==> config.mk <==
export PLATFORM = asap7
export DESIGN_NAME = rabbit_spawner
export DESIGN_NICKNAME = d
export VERILOG_FILES = /design/src/rtl/game_pkg.sv /design/src/rtl/rabbit_spawner_lfsr8.sv /design/src/rtl/rabbit_spawner.sv
export SDC_FILE = /design/constraint.sdc
export NUM_CORES = 1
export LEC_CHECK = 0
export BUFFER_PORTS_ARGS = -buffer_cell BUFx2_ASAP7_75t_R
export CAP_MARGIN = 0
export CORE_AREA = 1 1 12.3 12.5
export CORNER = TC
export CTS_CLUSTER_SIZE = 24
export DETAILED_ROUTE_END_ITERATION = 16
export DIE_AREA = 0 0 13.3 13.5
export HOLD_SLACK_MARGIN = 3.0
export PLACE_DENSITY = 0.42
export SLEW_MARGIN = 20
export SYNTH_ARGS = -nofsm -noshare
export SYNTH_HDL_FRONTEND = slang
export SYNTH_SLANG_ARGS = --single-unit
==> constraint.sdc <==
# times in ps, capacitances in fF
create_clock -name clk -period 880 [get_ports clk]
set_input_delay 0 -clock clk [delete_from_list [all_inputs] [get_ports clk]]
set_output_delay 0 -clock clk [all_outputs]
set_load 3 [all_outputs]
==> src/rtl/game_pkg.sv <==
// Shared definitions for the snake-game rabbit spawner.
// Holds the LED bus width, the spawner state encoding, the LFSR taps and
// the PICK retry limit, plus small combinational helpers used by the
// spawner and its LFSR.
package game_pkg;

    localparam int LED_W = 8;

    typedef enum logic [1:0] {
        IDLE     = 2'd0,
        PICK     = 2'd1,
        ACTIVE   = 2'd2,
        COOLDOWN = 2'd3
    } state_t;

    localparam logic [7:0] LFSR_TAPS = 8'hB8;
    localparam logic [3:0] MAX_TRIES = 4'd8;

    // One step of the right-shifting Galois LFSR.
    function automatic logic [7:0] lfsr_next(input logic [7:0] l);
        return (l >> 1) ^ (l[0] ? LFSR_TAPS : 8'h00);
    endfunction

    // Candidate rabbit position: one-hot of the low three LFSR bits.
    function automatic logic [LED_W-1:0] cand_of(input logic [7:0] l);
        return {{(LED_W-1){1'b0}}, 1'b1} << l[2:0];
    endfunction

    // Lowest-index LED not occupied by the snake (all-zero when full).
    // free & -free isolates the lowest set bit of the free mask.
    function automatic logic [LED_W-1:0] lowest_free(input logic [LED_W-1:0] snake);
        logic [LED_W-1:0] free;
        free = ~snake;
        return free & (~free + {{(LED_W-1){1'b0}}, 1'b1});
    endfunction

endpackage

==> src/rtl/rabbit_spawner_lfsr8.sv <==
// 8-bit Galois LFSR used to pick rabbit positions.
// Ports:
//   clk  - system clock
//   rst  - synchronous active-high reset, loads seed (0 replaced by 8'h01)
//   adv  - advance one step this cycle
//   seed - reset value
//   q    - current LFSR state
// An all-zero state would lock the LFSR, so it is reloaded with 8'h01.
module lfsr8
    import game_pkg::*;
(
    input  logic       clk,
    input  logic       rst,
    input  logic       adv,
    input  logic [7:0] seed,
    output logic [7:0] q
);

    // LFSR state register with seed load and zero-lock recovery.
    always_ff @(posedge clk) begin
        if (rst) begin
            q <= (seed == 8'h00) ? 8'h01 : seed;
        end else if (q == 8'h00) begin
            q <= 8'h01;
        end else if (adv) begin
            q <= lfsr_next(q);
        end else begin
            q <= q;
        end
    end

endmodule

==> src/rtl/rabbit_spawner.sv <==
// Rabbit spawner: producer side of the snake-game "eat" interface.
// Places a one-hot rabbit that never overlaps the snake, acknowledges the
// rising edge of eat_pulse, waits RESPAWN_DLY cycles, then respawns.
// Ports:
//   clk, rst      - clock, synchronous active-high reset
//   enable        - game running; low forces IDLE and clears the rabbit
//   snake_led     - one-hot snake position (0 = none)
//   eat_pulse     - score detector level, high while snake == rabbit
//   rabbit_led    - one-hot rabbit position, 0 when no rabbit
//   rabbit_valid  - rabbit_led holds a live rabbit
//   eat_ack       - one-cycle pulse per accepted eat
//   spawn_count   - spawns since reset, wraps 255 -> 0
// Optional macro RABBIT_BLINK_EN: blinks rabbit_led from a free-running
// 24-bit counter; all internal decisions keep using the steady rabbit_reg.
module rabbit_spawner
    import game_pkg::*;
#(
    parameter int         LED_W       = game_pkg::LED_W,
    parameter int         RESPAWN_DLY = 16,
    parameter logic [7:0] LFSR_SEED   = 8'hA5
)(
    input  logic             clk,
    input  logic             rst,
    input  logic             enable,
    input  logic [LED_W-1:0] snake_led,
    input  logic             eat_pulse,
    output logic [LED_W-1:0] rabbit_led,
    output logic             rabbit_valid,
    output logic             eat_ack,
    output logic [7:0]       spawn_count
);

    localparam int CD_W = (RESPAWN_DLY > 1) ? $clog2(RESPAWN_DLY) : 1;
    localparam logic [CD_W-1:0] CD_LOAD = CD_W'(RESPAWN_DLY - 1);

    state_t           state, state_next;
    logic [LED_W-1:0] rabbit_reg, rabbit_next;
    logic             valid_next, ack_next;
    logic [7:0]       count_next;
    logic [CD_W-1:0]  cooldown, cd_next;
    logic [3:0]       tries, tries_next;
    logic             eat_d, eat_ev;
    logic             lfsr_adv;
    logic [7:0]       lfsr_q;
    logic [LED_W-1:0] cand, fallback;

    lfsr8 u_lfsr (
        .clk  (clk),
        .rst  (rst),
        .adv  (lfsr_adv),
        .seed (LFSR_SEED),
        .q    (lfsr_q)
    );

    assign eat_ev   = eat_pulse & ~eat_d;
    assign cand     = cand_of(lfsr_q);
    assign fallback = lowest_free(snake_led);

    // State register.
    always_ff @(posedge clk) begin
        if (rst) begin
            state <= IDLE;
        end else begin
            state <= state_next;
        end
    end

    // Next-state and next-output logic; enable=0 overrides everything but reset.
    always_comb begin
        state_next  = state;
        rabbit_next = rabbit_reg;
        valid_next  = rabbit_valid;
        ack_next    = 1'b0;
        count_next  = spawn_count;
        cd_next     = cooldown;
        tries_next  = 4'd0;
        lfsr_adv    = 1'b0;
        if (!enable) begin
            state_next  = IDLE;
            rabbit_next = {LED_W{1'b0}};
            valid_next  = 1'b0;
        end else begin
            case (state)
                IDLE: begin
                    state_next = PICK;
                end
                PICK: begin
                    lfsr_adv = 1'b1;
                    if (tries >= MAX_TRIES) begin
                        // Random tries exhausted: deterministic scan, unless the snake fills the bar.
                        if (fallback != {LED_W{1'b0}}) begin
                            rabbit_next = fallback;
                            valid_next  = 1'b1;
                            count_next  = spawn_count + 8'd1;
                            state_next  = ACTIVE;
                        end else begin
                            tries_next = tries;
                        end
                    end else if ((cand & snake_led) == {LED_W{1'b0}}) begin
                        rabbit_next = cand;
                        valid_next  = 1'b1;
                        count_next  = spawn_count + 8'd1;
                        state_next  = ACTIVE;
                    end else begin
                        tries_next = tries + 4'd1;
                    end
                end
                ACTIVE: begin
                    if (eat_ev) begin
                        rabbit_next = {LED_W{1'b0}};
                        valid_next  = 1'b0;
                        ack_next    = 1'b1;
                        cd_next     = CD_LOAD;
                        state_next  = COOLDOWN;
                    end else begin
                        state_next = ACTIVE;
                    end
                end
                COOLDOWN: begin
                    if (cooldown == {CD_W{1'b0}}) begin
                        state_next = PICK;
                    end else begin
                        cd_next = cooldown - CD_W'(1);
                    end
                end
                default: begin
                    state_next  = IDLE;
                    rabbit_next = {LED_W{1'b0}};
                    valid_next  = 1'b0;
                end
            endcase
        end
    end

    // Datapath registers and eat edge-detect history.
    always_ff @(posedge clk) begin
        if (rst) begin
            rabbit_reg   <= {LED_W{1'b0}};
            rabbit_valid <= 1'b0;
            eat_ack      <= 1'b0;
            spawn_count  <= 8'd0;
            cooldown     <= {CD_W{1'b0}};
            tries        <= 4'd0;
            eat_d        <= 1'b0;
        end else begin
            rabbit_reg   <= rabbit_next;
            rabbit_valid <= valid_next;
            eat_ack      <= ack_next;
            spawn_count  <= count_next;
            cooldown     <= cd_next;
            tries        <= tries_next;
            eat_d        <= eat_pulse;
        end
    end

`ifdef RABBIT_BLINK_EN
    logic [23:0] blink_cnt;

    // Free-running blink divider.
    always_ff @(posedge clk) begin
        if (rst) begin
            blink_cnt <= 24'd0;
        end else begin
            blink_cnt <= blink_cnt + 24'd1;
        end
    end

    assign rabbit_led = rabbit_reg & {LED_W{blink_cnt[23]}};
`else
    assign rabbit_led = rabbit_reg;
`endif

endmodule

# Word-level counts from Yosys, hierarchy flattened
# Cells that the tools add are included.
word_totals:
  register_bits: 37
  in_bits: 12
  output_inout_bits: 18
  word_cells: 83
op_classes:
  n_addsub: 4
  n_lt_le_gt_ge: 1
  eq_ne: 9
  shift: 1
  mux: 31
  bitwise_logic: 10
  n_reduce_logical: 17
ops:
  columns: ["operator", "count"]
  rows:
  - ["2-to-1 mux 8 bit", 10]
  - ["2-to-1 mux 4 bit", 5]
  - ["adder 8 x 1 -> 8 bit, second input constant", 2]
  - ["AND 8 bit", 2]
  - ["logical NOT 8 bit", 2]
  - ["inverter 8 bit", 2]
  - ["case mux 8 bit (2 select lines)", 1]
  - ["AND reduction 4 bit", 3]
  - ["2-to-1 mux 1 bit", 8]
  - ["2-to-1 mux 2 bit", 4]
  - ["case mux 2 bit (4 select lines)", 1]
  - ["case mux 4 bit (2 select lines)", 1]
  - ["nonzero test 2 bit", 4]
  - ["nonzero test 8 bit", 1]
  - ["<< shifter 1 x 3 -> 8 bit, first input constant", 1]
  - ["XOR 7 x 8 -> 8 bit", 1]
  - ["inequality test 2 bit, second input constant", 3]
  - ["inequality test 3 bit, second input constant", 2]
  - ["OR reduction 3 bit", 2]
  - ["adder 4 x 1 -> 4 bit, second input constant", 1]
  - ["equality test 2 bit, second input constant", 2]
  - [">= comparator 4 bit, second input constant", 1]
  - ["logical NOT 4 bit", 1]
  - ["inverter 1 bit", 4]
  - ["other kinds (8)", 9]

# Longest topological paths before layout
# Gate-level depths: netlist (run 1).
logic_depth:
  ltp_word: 8
  depth_mapped: 8
  ltp_nobuf: 6

# By module
# A second synthesis (run 1) with hierarchy kept.
hier_totals:
  hier_cells: 261
  area_unflattened_um2: 31.507
modules_own_cells:
  columns: ["mod", "n_inst", "cells_per_inst", "area_per_inst_um2", "seq_area_each_um2"]
  rows:
  - ["rabbit_spawner", 1, 199, 23.532, 8.456]
  - ["lfsr8", 1, 62, 7.975, 2.333]

# Worst setup path after synthesis (run 1)
# No wires, ideal clock.
synth_timing:
  path_type: "register to register"
  start: "register u_lfsr.q[1]"
  end: "register spawn_count[2]"
  setup_time_ps: 20.2
  arrival_ps: 287.8
  t_required_ps: 859.8
  path_slack_ps: 572.0
  stages_incl_launch_ff: 8
  path_buffers: 1
  period_less_slack_ps: 308.0
  path_cell_list: "DFFHQNx1 > INVx1 > AND3x1 > AO222x2 > OAI21x1 > BUFx6f > AO21x1 > AND3x2"
synth_between:
  elab_chain_len: 5
synth_rtl:
  columns: ["item", "line_no", "rtl"]
  rows:
  - ["from (decl)", "rabbit_spawner_lfsr8.sv:16", "output logic [7:0] q"]
  - ["from (signal assigned)", "rabbit_spawner_lfsr8.sv:22", "q <= (seed == 8'h00) ? 8'h01 : seed;"]
  - ["from (signal assigned)", "rabbit_spawner_lfsr8.sv:26", "q <= lfsr_next(q);"]
  - ["from (signal assigned)", "rabbit_spawner_lfsr8.sv:28", "q <= q;"]
  - ["<< shifter 1 x 3 -> 8 bit", "game_pkg.sv:26", "return {{(LED_W-1){1'b0}}, 1'b1} << l[2:0];"]
  - ["AND 8 bit", "rabbit_spawner.sv:99", "end else if ((cand & snake_led) == {LED_W{1'b0}}) begin"]
  - ["logical NOT 8 bit", "rabbit_spawner.sv:99", null]
  - ["nonzero test 2 bit (no line)", null, null]
  - ["AND reduction 4 bit (no line)", null, null]
  - ["to (signal assigned)", "rabbit_spawner.sv:149", "spawn_count <= count_next;"]
  - ["to (decl)", "rabbit_spawner.sv:30", "output logic [7:0] spawn_count"]
# Every way passes these cells.
# A chain may end at the register's enable or synchronous reset.

# Worst setup path after layout (run 1)
layout_timing:
  start: "register u_lfsr.q[0]"
  end: "register spawn_count[5]"
# Same word-level chain as after synthesis.

==> summary.txt, run 1 <==
Global route
  • Largest net degree at the start of global routing: 19
  • Via count of the first global-routing pass: 2,096
  • Total track usage: 4.47%
  • Wire length of the first global-routing pass: 1020 µm
  • Leftover overflow at the end of global routing: 0

Pwr
  • Internal power contribution: 0.0712 mW
  • Sequential cell fraction of total power: 53.7%
  • Peak supply drop: 0.778 mV
  • Fraction of power spent switching nets: 27.5%
  • Leak: 32.2 nW
  • Fraction of power consumed by the clock network: 30.2%
  • Relative contribution of combinational cells to total power: 16.1%
  • Ratio of total power to cell area: 2770 nW/µm²
  • Net Switching: 0.0269 mW

Worst hold path
  • Endpoint, Worst Hold: rabbit_led[3]
  • Class of the most critical hold timing path: in2reg
  • Hold depth: 5
  • Min-delay src: snake_led[3]

Worst setup path
  • Critical path data required time: 926 ps
  • CP max-delay cell: DFFHQNx1
  • Critical path buffer and inverter count: 1
  • Worst EP arrival: 419 ps
  • Crit path largest cell delay: 97 ps
  • Reg-to-reg critical path startpoint: u_lfsr.q[0]
  • Worst setup EP type: flip-flop
  • Number of cells on the worst reg-to-reg path: 6
  • Family of cells with the greatest summed delay on the critical path: compound AO/OA/AOI/OAI gates
  • Critical path type: reg2reg
  • Crit start category: flip-flop
  • Maximum fanout count along the critical path: 18
  • Internal reg-to-reg setup slack: 507 ps
  • Cell Chain, Critical Path: INVx1, AO21x1, AO222x2, OAI21x1, AND4x1, OA21x2
  • Worst reg2reg endpoint: spawn_count[5]

Run status
  • Status: complete, no violations

Placed design
  • Buffers added on ports: 29
  • Detailed placer's ending HPWL: 468 µm
  • # placed instances: 358
  • Post-Place Worst Slack: 509 ps
  • Routability congestion estimate: 0.527

Die
  • Initial cell density of the core: 24.3%
  • Die Width: 13.3 µm
  • Placeable core region: 127 µm²
  • Die H: 13.5 µm
  • I/O pin count: 30
  • Area of the die: 180 µm²
  • Placement Rows: 42

Layout
  • Most frequent standard cell in the layout excluding fill and tap cells: BUFx2
  • Final Non-Filler Cells: 374
  • Total of fill cells in the finished design: 641
  • Top library cells by usage in the layout, fill and taps aside: BUFx2 (39), INVx1 (38), DFFHQNx1 (37)
  • Area occupied by multi-input gates: 17.0 µm²
  • Proportion of layout cells with a drive suffix above 1: 33.8%
  • Net total in the final layout: 302
  • Area growth, synth to finish: 14.7%
  • Number of diodes added for antenna fixing: 0
  • Flip-flop and latch area: 10.8 µm²

Logic synthesis
  • Register bit total from synthesis: 37
  • Portion of the post-synthesis area used by sequential elements: 34.9%
  • Distinct cell type count of the synthesized netlist: 35
  • Cell area after technology mapping: 30.9 µm²
  • Yosys warning count: 1
  • Post-Synthesis Cells: 259
  • Syn Nets: 271
  • Mean instance size in the synthesized netlist: 0.119 µm²

Clocking
  • CTS tree: done
  • Clock buffers created by TritonCTS: 5
  • Clock root buffer: BUFx4
  • H-tree Lvls: 2
  • Worst-skew pair later-pin latency: 55 ps
  • Buffers from clock root to sink, at most: 2
  • Clock Sink Count: 37
  • Post_cts resized: 0
  • Register clock-pin slew on the reported worst setup and hold paths: 22 ps

STA
  • Hold Violations, Final: 0
  • Final count of pins violating max slew: 0
  • Measured slew at the worst slew-check pin: 147 ps
  • Worst relative slew slack: 54.2%
  • RSZ-0062 raised after global routing: no
  • Accumulated negative setup slack: 0 ps
  • Crit share post-route: 42.4%
  • Maximum achievable frequency: 2680 MHz
  • Final period demand of the worst path: 373 ps
  • Worst-case setup margin in the final layout: 507 ps
  • Number of setup violations in the final report: 0
  • Largest clock skew in the final design: 3.10 ps

Routing
  • Via density per instance: 5.90
  • 1st-iter DRT viols: 41
  • Wire length per cell: 1.69 µm
  • Total via count after detailed routing: 2,206
  • Total wirelength of the detailed-routed design: 633 µm
  • Remaining antenna violation count: 0
  • Post-detailed-route DRC marker count: 0
  • DR pass1 iterations: 4

Flow run
  • # Max-Cap Violations: 0
==> tightest hold or removal path, cell delays in order <==
cell,delay [ps]
BUFx2,16
INVx1,7
AO21x1,20
AND4x1,17
AO21x1,17
==> synth_stat cells <==
master	instances	area (µm²)
INVx1	38	1.66
DFFHQNx1	37	10.8
AO21x1	25	2.19
NAND2x1	24	2.10
AND2x2	18	1.57
NOR2x1	14	1.22
AND3x1	13	1.14
AND4x1	12	1.22
OA21x2	9	0.919
BUFx2	7	0.510
OA211x2	7	0.816
AO32x1	6	0.700
OR3x1	6	0.525
AND3x2	5	0.510
BUFx6f	4	0.583
AND5x1	3	0.350
AO21x2	3	0.306
AOI21x1	3	0.350
OAI21x1	3	0.350
XOR2x2	3	0.481
AOI211x1	2	0.350
BUFx3	2	0.175
OR5x1	2	0.233
XNOR2x2	2	0.321
AO221x1	1	0.146
AO222x2	1	0.175
AO31x2	1	0.233
BUFx4f	1	0.117
INVx4	1	0.0875
NAND2x2	1	0.146
NAND3x1	1	0.160
NOR3x1	1	0.160
OR2x2	1	0.0875
OR2x4	1	0.117
OR4x1	1	0.102
==> cells by family after synthesis <==
group / share of synthesized area, %
buffers and inverters: 10.1
AO/OA/AOI/OAI: 21.1
flip-flops: 34.9
AND/OR/NAND/NOR: 31.2
XOR/XNOR: 2.59
==> how the worst max path moves through the flow <==
stage / startpoint / endpoint / cells past startpoint
after floorplan: u_lfsr.q[1] / spawn_count[2] / 7
after global placement: u_lfsr.q[0] / spawn_count[5] / 6
after detailed placement: u_lfsr.q[0] / spawn_count[5] / 6
after CTS: u_lfsr.q[0] / spawn_count[5] / 6
after global routing: u_lfsr.q[0] / spawn_count[5] / 6
final: u_lfsr.q[0] / spawn_count[5] / 6
==> power by group through the flow <==
stage                     sequential [mW]  clock [mW]  combinational (mW)
after global placement             0.0548           0              0.0153
after CTS                          0.0527      0.0310              0.0160
after floorplan                    0.0541           0              0.0142
after detailed placement           0.0548           0              0.0152
final                              0.0527      0.0297              0.0158
after global routing               0.0528      0.0325              0.0168
==> timing repair <==
item / in CTS / in global routing
setup buffers: 0 / 0
hold buffers: 9 / 0
hold endpoints to repair: 12 / 0
==> per-stage QoR <==
| step | total power, mW | hold slack [ps] | area (µm²) | util, % |
|---|---|---|---|---|
| 6_report | 0.0981 | 6.33 | 35.4 | 27.8 |
| 3_5_place_dp | 0.0700 | 25.7 | 34.1 | 26.8 |
| 5_1_grt | 0.102 | 5.91 | 35.4 | 27.8 |
| 2_1_floorplan | 0.0683 | 7.03 | 30.9 | - |
| 4_1_cts | 0.0997 | 6.31 | 35.4 | 27.8 |
| 3_3_place_gp | 0.0701 | 25.5 | 34.1 | 26.8 |
==> layer usage <==
metal / GRT usage, % / vias to the layer above / wire, µm
M1: - / 939 / -
M2: 10.3 / 1166 / 286
M3: 8.37 / 83 / 285
M4: 1.61 / 18 / 40
M5: 1.63 / 0 / 22
M6: 0 / 0 / 0
M7: 0 / - / 0
==> layout make-up <==
| cell class | count | share of cell area (%) |
|---|---|---|
| Inverter | 39 | 4.94 |
| Tap cell | 84 | 6.91 |
| Clock buffer | 7 | 1.97 |
| Timing Repair Buffer | 38 | 7.82 |
| Multi-Input combinational cell | 169 | 47.9 |
| Sequential cell | 37 | 30.4 |
==> state kept, by name (all words and copies together) (netlist names) <==
signal        flops
rabbit_led        8
eat_d             1
spawn_count       8
tries             4
rabbit_valid      1
eat_ack           1
state             2
u_lfsr.q          8
cooldown          4
Power figures use the tool's default switching activity.
==> inputs of run 2 (changes only) <==
==> constraint.sdc (replaced) <==
# times in ps, capacitances in fF
create_clock -name clk -period 350 [get_ports clk]
set_input_delay 0 -clock clk [delete_from_list [all_inputs] [get_ports clk]]
set_output_delay 0 -clock clk [all_outputs]
set_load 3 [all_outputs]
==> summary.txt, run 2 (synthesis gave the netlist of run 1 again) <==
Clocking
  • Clock root buffer: BUFx4
  • Clock buffers created by TritonCTS: 5
  • H-tree Lvls: 2
  • Worst-skew pair later-pin latency: 57 ps
  • CTS tree: done
  • Register clock-pin slew on the reported worst setup and hold paths: 27 ps
  • Buffers from clock root to sink, at most: 2
  • Clock Sink Count: 37

Worst setup path
  • Critical path type: reg2reg
  • Crit start category: flip-flop
  • Worst setup EP type: flip-flop
  • Maximum fanout count along the critical path: 18
  • Worst EP arrival: 362 ps
  • Critical path data required time: 400 ps

STA
  • Crit share post-route: 89.2%
  • RSZ-0062 raised after global routing: no
  • Final period demand of the worst path: 312 ps
  • Final count of pins violating max slew: 0
  • Worst relative slew slack: 72.4%
  • Accumulated negative setup slack: 0 ps
  • Measured slew at the worst slew-check pin: 88.5 ps
  • Maximum achievable frequency: 3200 MHz
  • Number of setup violations in the final report: 0
  • Largest clock skew in the final design: 3.17 ps
  • Hold Violations, Final: 0
  • Min Hold Slack: 3.94 ps

Run status
  • Status: complete, no violations

Placed design
  • Buffers added on ports: 29
  • Detailed placer's ending HPWL: 490 µm
  • # placed instances: 365
  • Routability congestion estimate: 0.511

Global route
  • Total track usage: 4.71%
  • Via count of the first global-routing pass: 2,214
  • Leftover overflow at the end of global routing: 0
  • Wire length of the first global-routing pass: 1070 µm
  • Largest net degree at the start of global routing: 19

Routing
  • Post-detailed-route DRC marker count: 0
  • Sum of routed wire segments on M2: 303 µm
  • 1st-iter DRT viols: 20
  • Via density per instance: 6.04
  • Total via count after detailed routing: 2,308
  • Remaining antenna violation count: 0
  • Wire length on M4: 33 µm
  • Wire length per cell: 1.73 µm
  • Total wirelength of the detailed-routed design: 660 µm
  • M3 routed WL: 306 µm
  • DR pass1 iterations: 4

Die
  • Placement Rows: 42
  • Area of the die: 180 µm²
  • Placeable core region: 127 µm²
  • Die Width: 13.3 µm
  • I/O pin count: 30
  • Initial cell density of the core: 24.3%
  • Die H: 13.5 µm

Pwr
  • Leak: 34.1 nW
  • Peak supply drop: 2.61 mV
  • Ratio of total power to cell area: 7720 nW/µm²

Layout
  • Net total in the final layout: 309
  • Proportion of layout cells with a drive suffix above 1: 35.6%
  • Number of diodes added for antenna fixing: 0
  • Top library cells by usage in the layout, fill and taps aside: INVx1 (38), BUFx2 (38), DFFHQNx1 (37)
  • Area growth, synth to finish: 18.2%
  • Final Non-Filler Cells: 382
  • Final core area utilization: 28.7%

Worst hold path
  • Class of the most critical hold timing path: in2reg

Flow run
  • # Max-Cap Violations: 0
## run 2: cell count changes in the layout (fill, tap and decap cells not counted), sizes merged
| cell | delta |
|---|---|
| INV | +2 |
| BUF | +6 |
## run 2: area by class of cell
| type | instances | area, µm² |
|---|---|---|
| clock inverters | 2 | 0.175 |
| flip-flops and latches | 37 | 10.8 |
| fillers | 633 | 90.8 |
| inverters | 39 | 1.75 |
| clock buffers | 6 | 0.948 |
| multi-input cells | 169 | 17.0 |
| repair buffers | 45 | 3.44 |
| well taps | 84 | 2.45 |
## run 2: power by group
| group | switching [mW] | leakage (nW) | internal [mW] |
|---|---|---|---|
| sequential | 0.00350 | 8.11 | 0.128 |
| combinational | 0.0244 | 24.5 | 0.0189 |
| clock | 0.0497 | 1.52 | 0.0573 |
## run 2: stage by stage
| step | cell area, µm² | setup slack, ps | power [mW] |
|---|---|---|---|
| 2_1_floorplan | 30.9 | 42.0 | 0.172 |
| 3_3_place_gp | 34.8 | 42.5 | 0.179 |
| 3_5_place_dp | 34.8 | 38.5 | 0.179 |
| 4_1_cts | 36.5 | 40.6 | 0.284 |
| 5_1_grt | 36.5 | 30.4 | 0.290 |
| 6_report | 36.5 | 37.8 | 0.282 |
## run 2: worst max-delay path, cell delays in order, from the launching register on
cell and delay [ps]:
DFFHQNx1 86, INVx1 25, AND2x2 29, AO222x2 48
OAI21x1 18, BUFx6f 27, AND4x1 41, OA21x2 25
## run 2: layer usage
metal | share of wire [%] | vias to the layer above | global-route usage (%)
M1 | - | 954 | -
M2 | 46 | 1242 | 11.1
M3 | 46 | 95 | 9.10
M4 | 5.0 | 17 | 1.19
M5 | 2.4 | 0 | 1.56
M6 | 0 | 0 | 0
M7 | 0 | - | 0
## run 2: repair_timing
item                      CTS  global route
resized for setup           0             0
hold buffers                9             0
hold endpoints to repair   16             0
setup buffers               0             0
## run 2: worst paths after layout
check               start              to  slack (ps)  cells past startpoint
max           u_lfsr.q[2]  spawn_count[5]          38                      7
max reg2reg   u_lfsr.q[2]  spawn_count[5]          38                      7
min reg2reg   cooldown[2]     cooldown[2]          69                      2
min          snake_led[6]  spawn_count[6]           4                      5
